### src/rtl/timer_pkg.sv
// timer_pkg: shared state encoding and default width for the timer counter.
package timer_pkg;
  localparam int TIMER_WIDTH = 16;
  typedef logic [1:0] state_t;
  localparam state_t IDLE    = 2'd0;
  localparam state_t RUN     = 2'd1;
  localparam state_t HOLD    = 2'd2;
  localparam state_t EXPIRED = 2'd3;
endpackage

### src/rtl/timer_prescaler.sv
// timer_prescaler: divides RUN time into count ticks, one every PRESCALE cycles.
module timer_prescaler #(
  parameter int PRESCALE = 4
) (
  input  logic clk,
  input  logic reset_n,
  input  logic clr,
  input  logic run,
  output logic tick
);
  localparam int PW = PRESCALE > 1 ? $clog2(PRESCALE) : 1;
  logic [PW-1:0] cnt;
  assign tick = run && cnt == PW'(PRESCALE - 1);
  always_ff @(posedge clk or negedge reset_n)
    if (!reset_n) cnt <= '0;
    else if (clr) cnt <= '0;
    else if (run) cnt <= tick ? '0 : cnt + 1'b1;
endmodule

### src/rtl/timer_counter.sv
// timer_counter: loadable countdown with pause, one-cycle complete pulse and trigger reload.
// Optional count prescaling is enabled by defining TIMER_COUNTER_PRESCALE_EN.
module timer_counter
  import timer_pkg::*;
#(
  parameter int WIDTH          = TIMER_WIDTH,
  parameter int DEFAULT_PERIOD = 10,
  parameter int PRESCALE       = 4
) (
  input  logic             clk,
  input  logic             reset_n,
  input  logic             enable,
  input  logic             load,
  input  logic [WIDTH-1:0] load_value,
  input  logic             trigger,
  output logic             complete,
  output logic             busy,
  output logic [WIDTH-1:0] count
);
  state_t           state;
  logic [WIDTH-1:0] period_q;
  logic             tick;
`ifdef TIMER_COUNTER_PRESCALE_EN
  timer_prescaler #(.PRESCALE(PRESCALE)) u_prescaler (
    .clk    (clk),
    .reset_n(reset_n),
    .clr    (load || (state == EXPIRED && trigger)),
    .run    (state == RUN && enable),
    .tick   (tick)
  );
`else
  // every clock is a tick; a zero prescale would never count
  assign tick = PRESCALE >= 1;
`endif
  assign busy = state == RUN || state == HOLD;
  always_ff @(posedge clk or negedge reset_n)
    if (!reset_n) begin
      state    <= IDLE;
      period_q <= WIDTH'(DEFAULT_PERIOD);
      count    <= WIDTH'(DEFAULT_PERIOD);
      complete <= 1'b0;
    end else if (load) begin
      state    <= IDLE;
      period_q <= load_value;
      count    <= load_value;
      complete <= 1'b0;
    end else begin
      complete <= 1'b0;
      case (state)
        IDLE: if (enable && period_q != '0) state <= RUN;
        RUN:
          if (!enable) state <= HOLD;
          else if (tick && count == WIDTH'(1)) begin
            count    <= '0;
            complete <= 1'b1;
            state    <= EXPIRED;
          end else if (tick && count > WIDTH'(1)) count <= count - 1'b1;
        HOLD: if (enable) state <= RUN;
        default:
          if (trigger) begin
            count <= period_q;
            state <= enable ? RUN : IDLE;
          end
      endcase
    end
endmodule

### config.mk
export PLATFORM = ihp-sg13g2
export DESIGN_NAME = timer_counter
export DESIGN_NICKNAME = d
export VERILOG_FILES = /design/src/rtl/timer_pkg.sv /design/src/rtl/timer_prescaler.sv /design/src/rtl/timer_counter.sv
export SDC_FILE = /design/constraint.sdc
export NUM_CORES = 1
export LEC_CHECK = 0
export BUFFER_PORTS_ARGS = -buffer_cell sg13g2_buf_4
export CORE_ASPECT_RATIO = 0.75
export CORE_UTILIZATION = 40
export DETAILED_ROUTE_END_ITERATION = 16
export PLACE_DENSITY = 0.67
export SETUP_SLACK_MARGIN = 0.05
export SYNTH_ARGS = -nofsm -noshare
export SYNTH_HDL_FRONTEND = slang
export SYNTH_SLANG_ARGS = --single-unit
### constraint.sdc
create_clock -name clk -period 4.1 [get_ports clk]
set_clock_uncertainty 0.2 [all_clocks]
set_input_delay 0.615 -clock clk [delete_from_list [all_inputs] [get_ports clk]]
set_output_delay 0.615 -clock clk [all_outputs]
set_load 0.03 [all_outputs]
==> qor.csv, run 1 <==
metric;value;unit
outcome;finished, final reports clean;
nNetsFinal;332;
fillCellCount;556;
dpl_worst_slack;2.13;ns
fin_ws;2.19;ns
via_per_inst;6.64;
setup_tns;0;ns
drt_iter0_drc;200;
die_x;149;um
end_kind;flop;
cp_data_required_time;3.99;ns
cp_max_fo;8;
cts_made_buffers;9;
ir_drop;2690;uV
die_area;17900;um2
clock_latency;0.24;ns
hold_depth;2;
port_buffers;38;
synthTopCellsByArea;dfrbpq_1 (44%), o21ai_1 (7.5%), mux2_1 (6.5%), a21oi_1 (6.1%), nand2_1 (3.5%);
synth_top_area_frac;0.441;
clockRootBuffer;buf_4;
grt_max_degree;9;
layout-drive-gt1-share;0.159;
cp_cell_sequence;or4_1 > nor3_2 > buf_1 > and4_1 > nor2_2 > buf_1 > a221oi_1;
place_congestion;0.464;
tightest_slew;0.406;ns
taps;0;
relSlewSlack;0.838;
num_rows;22;
fp.dieH;120;um
p_leak;0.326;uW
yosysSeqAreaShare;0.441;
cp_data_arrival_time;1.80;ns
drv_cap;0;
rsz0062_at_grt;false;
cp_slowest_cell;or4_1;
post-cts-setup-buffers;0;
clk_path_buf_depth;2;
hold_slack;0.117;ns
path_clk_slew;0.05;ns
grt_pass1_vias;2088;
final-setup-viol-count;0;
cts.sinks;35;
syn_inst;257;
yosysTopAreaCell;dfrbpq_1;
fmax;523;MHz
crit_path_start_kind;flop;
worstSetupStartpoint;count[4];
syn_area_per_cell;15.1;um2
hp-start;period_q[4];
synth-seq-cells;35;
ys_warn_count;1;
drc;0;
syn-cell-area;3890;um2
post_cts_resized;0;
drv_slew;0;
wirelength;8700;um
p_total;874;uW
timing.rr.start;count[4];
drt_first_pass_iters;4;
crit_type;reg2reg;
pin_count;39;
synthDistinctLibCells;30;
rr_worst_depth;7;
cts_tree;done;
antenna_found_initial;0;
wire_per_inst;27.7;um
dp_hpwl;6910;um
syn-num-nets;278;
cpMostUsedCell;buf_1;
syn_to_final_growth;18.3;%
multi_input_area;1920;um2
initial_core_util;0.413;
fin_crit_sh;0.466;
hold_viol_final;0;
cts_max_level;3;
overflow;0;
register_area;1710;um2
drv_fanout;0;
power_density;190;nW/um2
cts_hold_buf;0;
min_period;1.91;ns
insertedDiodeCount;0;
ant_nets;0;
core;9420;um2
hp-class;reg2reg;
grt_pass1_wl;13500;um
vias;2086;
track_usage;0.0689;
slowest_delay;0.27;ns
## power breakdown
group	total [uW]	internal [uW]	switching, uW
Clock	171	84.0	86.4
Sequential	534	502	31.6
Combinational	169	75.0	94.3
Total	874	661	212
## cell families after synthesis
family / Yosys count / synth area share
AND/OR/NAND/NOR: 97 / 0.229
AO/OA/AOI/OAI: 75 / 0.193
flip-flops: 35 / 0.441
buffers and inverters: 34 / 0.0644
multiplexers: 14 / 0.0653
XOR/XNOR: 2 / 0.00747
## cell usage after synthesis
master and count:
or4_1 1, buf_1 14, nand3_1 8, nand2_1 19, o21ai_1 32, nand3b_1 5, a21oi_2 1, nor4_1 10
a21oi_1 26, xor2_1 1, a21o_1 3, nor2_2 1, inv_1 17, nor3_1 8, nor2_1 15, buf_8 2
xnor2_1 1, and4_1 1, a22oi_1 5, nand4_1 5, nor3_2 1, dfrbpq_1 35, nor2b_1 5, mux2_1 14
and3_1 2, buf_2 1, nand2b_1 7, and2_1 6, or2_1 3, a221oi_1 8
## stage by stage
step | utilization | cells | cell area, um2
2_1_floorplan | - | 257 | 3890
3_3_place_gp | 0.471 | 300 | 4440
3_5_place_dp | 0.471 | 300 | 4440
4_1_cts | 0.488 | 314 | 4600
5_1_grt | 0.488 | 314 | 4600
6_report | 0.488 | 314 | 4600
## layer usage
layer / vias to the layer above / wire length [um] / track usage / part of all wire
Metal5: - / 0 / 0 / 0
Metal4: 0 / 254 / 0 / 0.029
Metal3: 54 / 4280 / 0.120 / 0.49
Metal2: 977 / 4160 / 0.160 / 0.48
Metal1: 1055 / - / - / -
## cell type report
type	instances	area share
multi-input combinational	188	0.418
timing repair buffer	60	0.155
clock inverter	5	0.00592
clock buffer	9	0.0284
inverter	17	0.0201
sequential	35	0.373
## sequential cells by signal, summed over array words and instances (netlist names)
| signal | cells |
|---|---|
| state | 2 |
| count | 16 |
| complete | 1 |
| period_q | 16 |
## worst paths after layout
check	slack [ns]	to
max in group asynchronous	2.81	period_q[0]
min	0.12	period_q[4]
max reg2reg	2.19	count[13]
min reg2reg	0.12	period_q[4]
max	2.19	count[13]
min in group asynchronous	0.37	period_q[11]
## cells in the final DEF (no fill, tap or decap), types with 2 or more instances in the layout
master,netlist,routed
nand2_1,19,19
mux2_1,14,14
nor2_1,15,15
nor2b_1,5,5
buf_4,0,47
nor4_1,10,10
inv_1,17,22
dfrbpq_1,35,35
o21ai_1,32,32
or2_1,3,3
buf_1,14,22
a22oi_1,5,5
and3_1,2,2
nand2b_1,7,7
nand3_1,8,8
nand4_1,5,5
nor3_1,8,8
nand3b_1,5,5
a21o_1,3,3
a21oi_1,26,26
a221oi_1,8,8
and2_1,6,6
## worst max-delay path: cells and delay by family (launching register included)
family	cells	cell delay (ns)
flip-flops	1	0.25
AND/OR/NAND/NOR	4	0.79
buffers and inverters	2	0.36
AO/OA/AOI/OAI	1	0.16
(Power assumes the default switching activity.)
==> inputs of run 2 (changes only) <==
- ABC_AREA: default -> 1
- PLACE_DENSITY: 0.67 -> 0.68
- clock period: 4.1 -> 1.8 ns (I/O delays scaled with it)
==> run 2 against run 1 <==
Against the previous run:
- flip-flop and latch count stayed put
- largest cell class is now flip-flops and latches
- die area fell by 3.8%
- final area down 2.6%
- largest power group unchanged
- critical path depth rose by 3
- non-clock buffer count rose by 1
- register-to-register slack got worse by 2.0 ns
==> qor.csv, run 2 <==
metric;value;unit
outcome;finished, final reports clean;
relSlewSlack;0.904;
via_per_inst;5.81;
clockPowerShare;0.132;
swShare;0.338;
synth-seq-cells;35;
place_area;4270;um2
drv_fanout;0;
power_density;653;nW/um2
end_kind;flop;
final_area;4480;um2
fp.dieH;118;um
setup_tns;0;ns
multi_input_area;1640;um2
syn-num-nets;293;
reg_top3;count x16, period_q x16, state x2;
die_x;146;um
clockRootBuffer;buf_4;
yosysTopAreaCell;dfrbpq_1;
grt_max_degree;9;
cpLargestDelayFamily;simple AND/OR/NAND/NOR gates;
drv_cap;0;
track_usage;0.0671;
synthDistinctLibCells;25;
register_area;1720;um2
min_period;1.64;ns
rsz0062_at_grt;false;
synth.cells.most_frequent;nand2_1 (65), inv_1 (38), dfrbpq_1 (35), o21ai_1 (29), a21oi_1 (21);
slowest_delay;0.24;ns
synth.most_common_cell;nand2_1;
hp-class;in2reg;
core;8760;um2
pin_count;39;
port_buffers;38;
cp_cell_sequence;inv_4 > nor3_2 > nand4_1 > nor3_2 > nand4_1 > nand2_2 > a21oi_2 > buf_1 > nand2_1 > nand2_1;
path_clk_slew;0.05;ns
grt_pass1_vias;2083;
fillCellCount;534;
cp_slowest_cell;dfrbpq_2;
vias;1968;
crit_type;reg2reg;
overflow;0;
ir_drop;7460;uV
p_comb_frac;0.355;
switching_power;989;uW
syn-cell-area;3690;um2
wire_per_inst;23.8;um
synth_ff_type;dfrbpq_1;
syn_to_final_growth;21.4;%
clk_path_buf_depth;2;
p_int;1940;uW
die_area;17200;um2
layout-drive-gt1-share;0.186;
cp_data_arrival_time;1.55;ns
cp_data_required_time;1.71;ns
tightest_slew;0.241;ns
crit_path_start_kind;flop;
cts_tree;done;
cts.sinks;35;
p_leak;0.287;uW
fmax;611;MHz
drv_slew;0;
syn_inst;272;
place_congestion;0.479;
cts_max_level;3;
initial_core_util;0.421;
cp_max_fo;6;
num_rows;21;
mostFrequentLayoutCell;nand2_1;
synth_top_area_frac;0.465;
grt_pass1_wl;12900;um
power_frac_seq;0.513;
drt_first_pass_iters;4;
final-setup-viol-count;0;
drt_iter0_drc;120;
fin_crit_sh;0.909;
drc;0;
yosysSeqAreaShare;0.465;
wirelength;8080;um
clock_latency;0.23;ns
taps;0;
antenna_found_initial;0;
syn_area_per_cell;13.6;um2
cts_made_buffers;9;
hold_viol_final;0;
final_cell_mix;nand2_1 (65), buf_4 (47), inv_1 (43), dfrbpq_1 (34), o21ai_1 (29);
dp_hpwl;6390;um
insertedDiodeCount;0;
crit_buf_inv;2;
ant_nets;0;
ys_warn_count;1;
synthTopCellsByArea;dfrbpq_1 (46%), nand2_1 (13%), o21ai_1 (7.1%), inv_1 (5.6%), a21oi_1 (5.2%);
nNetsFinal;357;
run 2: cell count changes in the layout (fill, tap and decap cells not counted), sizes merged, moves of 5 or more:
cell / previous run / this run
a21oi: 27 / 22
nand2: 19 / 70
nand3: 8 / 14
inv: 22 / 44
nand3b: 5 / 0
a221oi: 8 / 0
and2: 6 / 1
nor4: 10 / 4
mux2: 14 / 0
nor2: 16 / 21
run 2: power groups by stage:
stage / sequential (uW) / clock [uW] / combinational, uW
4_1_cts: 1500 / 392 / 1040
3_5_place_dp: 1510 / 0 / 1030
3_3_place_gp: 1510 / 0 / 1020
2_1_floorplan: 1590 / 0 / 524
6_report: 1500 / 387 / 1040
5_1_grt: 1530 / 427 / 1140
run 2: routing by layer:
layer	routed length [um]	global-route usage
Metal2	3870	0.154
Metal3	4090	0.119
Metal4	117	0
Metal5	8	0
run 2: cells by family (layout without fill, tap and decap cells):
group | after synthesis | after routing | share of synthesized area
xor gates and xnor gates | 2 | 2 | 0.00787
buffers and inverters | 47 | 114 | 0.0900
and+or+nand+nor | 131 | 131 | 0.292
AOI/OAI and AO/OA | 57 | 57 | 0.145
DFF | 35 | 35 | 0.465
run 2: worst paths after layout:
path,cells after the start,startpoint,slack [ns],to
max in group asynchronous,3,reset_n,0.90,count[8]
max reg2reg,10,count[1],0.16,count[15]
min reg2reg,2,period_q[12],0.11,period_q[12]
min,2,load_value[1],0.01,period_q[1]
max,10,count[1],0.16,count[15]
min in group asynchronous,1,reset_n,0.04,period_q[11]
run 2: metrics by stage:
step	setup slack [ns]	total power [uW]	cells	hold slack, ns	utilization
2_1_floorplan	0.204	2120	272	0.0811	-
3_3_place_gp	0.246	2530	321	0.0999	0.487
3_5_place_dp	0.142	2540	321	0.101	0.487
4_1_cts	0.118	2930	335	0.00373	0.505
5_1_grt	0.0639	3090	339	0.00418	0.511
6_report	0.164	2930	339	0.0126	0.511
run 2: final cells by class:
type | instances | share of cell area
Timing Repair Buffer | 61 | 0.166
Inverter | 39 | 0.0486
Clock inverter | 5 | 0.00608
Sequential cell | 35 | 0.383
Clock buffer | 9 | 0.0292
Multi-Input combinational cell | 190 | 0.367
run 2: timing repair:
item / CTS / global route
setup buffers: 0 / 2
setup endpoints to repair: 0 / 10
hold buffers: 0 / 2
gates resized for setup: 0 / 2
endpoints found under the hold margin: 0 / 2
==> inputs of run 3 (changes only) <==
==> constraint.sdc (replaced) <==
create_clock -name clk -period 1.8 [get_ports clk]
set_clock_uncertainty 0.2 [all_clocks]
set_input_delay 0.18 -clock clk [delete_from_list [all_inputs] [get_ports clk]]
set_output_delay 0.18 -clock clk [all_outputs]
set_load 0.03 [all_outputs]
==> run 3 against run 2 <==
Against the previous run:
- via count grew 2.8%
- core utilization is 2.9 points higher
- cell count grew 4.4%
- sequential share of layout area is 2.0 points lower
- combinational power barely moved
- largest power group unchanged
- highest routed layer is now Metal4
- wire length fell by 2.6%
==> qor.csv, run 3 (synthesis results as in run 2) <==
metric;value;unit
initial_core_util;0.421;
via_per_inst;5.72;
syn_to_final_growth;28.2;%
drv_cap;0;
num_rows;21;
p_comb_frac;0.359;
p_leak;0.279;uW
wirelength;7870;um
fin_crit_sh;0.905;
antenna_found_initial;0;
setup_tns;0;ns
ant_nets;0;
relSlewSlack;0.903;
metal4_length;142;um
drt_iter0_drc;141;
fmax;614;MHz
fin_ws;0.170;ns
hold_viol_final;0;
drv_fanout;0;
power_density;620;nW/um2
dpl_worst_slack;0.107;ns
overflow;0;
mostFrequentLayoutCell;nand2_1;
layout-drive-gt1-share;0.175;
clockRootBuffer;buf_4;
ir_drop;8460;uV
port_buffers;38;
metal3_length;4060;um
track_usage;0.0671;
switching_power;980;uW
final-setup-viol-count;0;
path_clk_slew;0.04;ns
insertedDiodeCount;0;
die_area;17200;um2
crit_path_start_kind;flop;
dp_hpwl;6230;um
outcome;finished, final reports clean;
final_cell_mix;nand2_1 (65), buf_4 (47), inv_1 (42), dfrbpq_1 (34), o21ai_1 (29);
end_kind;flop;
cts.sinks;35;
clock_latency;0.23;ns
slowest_delay;0.23;ns
die_x;146;um
cp_data_arrival_time;1.53;ns
drv_slew;0;
grt_max_degree;9;
crit_type;reg2reg;
taps;0;
cp_cell_sequence;inv_4 > nor3_2 > nand4_1 > nor3_2 > nand4_1 > nand2_2 > a21oi_2 > buf_2 > o21ai_1;
cp_max_fo;8;
swShare;0.334;
cts_made_buffers;9;
clk_path_buf_depth;2;
place_congestion;0.475;
grt_pass1_wl;12900;um
tightest_slew;0.242;ns
rsz0062_at_grt;false;
cts_max_level;3;
metal2_length;3670;um
cp_slowest_cell;dfrbpq_2;
drc;0;
wire_per_inst;22.2;um
power_frac_seq;0.512;
drt_first_pass_iters;4;
pin_count;39;
reg_top3;count x16, period_q x16, state x2;
clockPowerShare;0.129;
p_int;1950;uW
vias;2024;
grt_pass1_vias;2130;
min_period;1.63;ns
core;8760;um2
nNetsFinal;372;
hp-class;in2reg;
fp.dieH;118;um
cp_data_required_time;1.70;ns
cts_tree;done;
[run 3: cell count changes in the layout (fill, tap and decap cells not counted), sizes merged]
cell / previous run / this run
dlygate4sd3: 2 / 18
buf: 68 / 67
[run 3: power by group through the flow]
| stage | sequential, uW | clock (uW) | combinational (uW) |
|---|---|---|---|
| final | 1500 | 380 | 1050 |
| after global routing | 1530 | 428 | 1160 |
| after CTS | 1500 | 387 | 1050 |
| after detailed placement | 1510 | 0 | 1020 |
| after global placement | 1510 | 0 | 1020 |
| after floorplan | 1590 | 0 | 524 |
[run 3: through the flow]
stage	instances	hold slack [ns]	instance area, um2	power, uW	utilization
finish	354	0.00749	4730	2930	0.540
detailed placement	321	0.101	4270	2530	0.487
global route	354	0.000676	4730	3110	0.540
global placement	321	0.101	4270	2530	0.487
floorplan	272	0.0674	3690	2120	-
CTS	353	0.00249	4720	2940	0.538
[run 3: path summary, 6_finish.rpt]
path | from | endpoint | slack [ns] | depth (start not counted)
setup / recovery | count[1] | count[6] | 0.17 | 9
hold / removal | load_value[14] | period_q[14] | 0.007 | 4
setup reg to reg | count[1] | count[6] | 0.17 | 9
hold reg to reg | count[14] | count[14] | 0.11 | 2
max in group asynchronous | reset_n | count[11] | 0.77 | 3
min in group asynchronous | reset_n | count[14] | 0.33 | 2
[run 3: final cells by class]
type	instances	area [um2]
Clock buffer	9	131
Clock inverter	5	27.2
Fill cell	503	4030
Inverter	39	220
Multi-Input combinational cell	190	1640
Sequential cell	35	1720
Timing Repair Buffer	76	994
[run 3: what timing repair did]
action	4_1_cts	5_1_grt
setup buffers	0	1
endpoints found under the setup margin	0	12
resized for setup	0	4
hold endpoints to repair	20	0
hold buffers	18	0
[run 3: worst max-delay path: cells and delay by family (launching register included)]
family,cells,cell delay [ns]
simple gates,5,0.67
flops,1,0.23
compound gates,2,0.21
buf+inv,2,0.19
[run 3: layer usage]
layer | track usage | vias to the layer above | part of all wire
Metal1 | - | 1077 | -
Metal2 | 0.151 | 920 | 0.47
Metal3 | 0.121 | 27 | 0.52
Metal4 | 0 | 0 | 0.018
Metal5 | 0 | - | 0
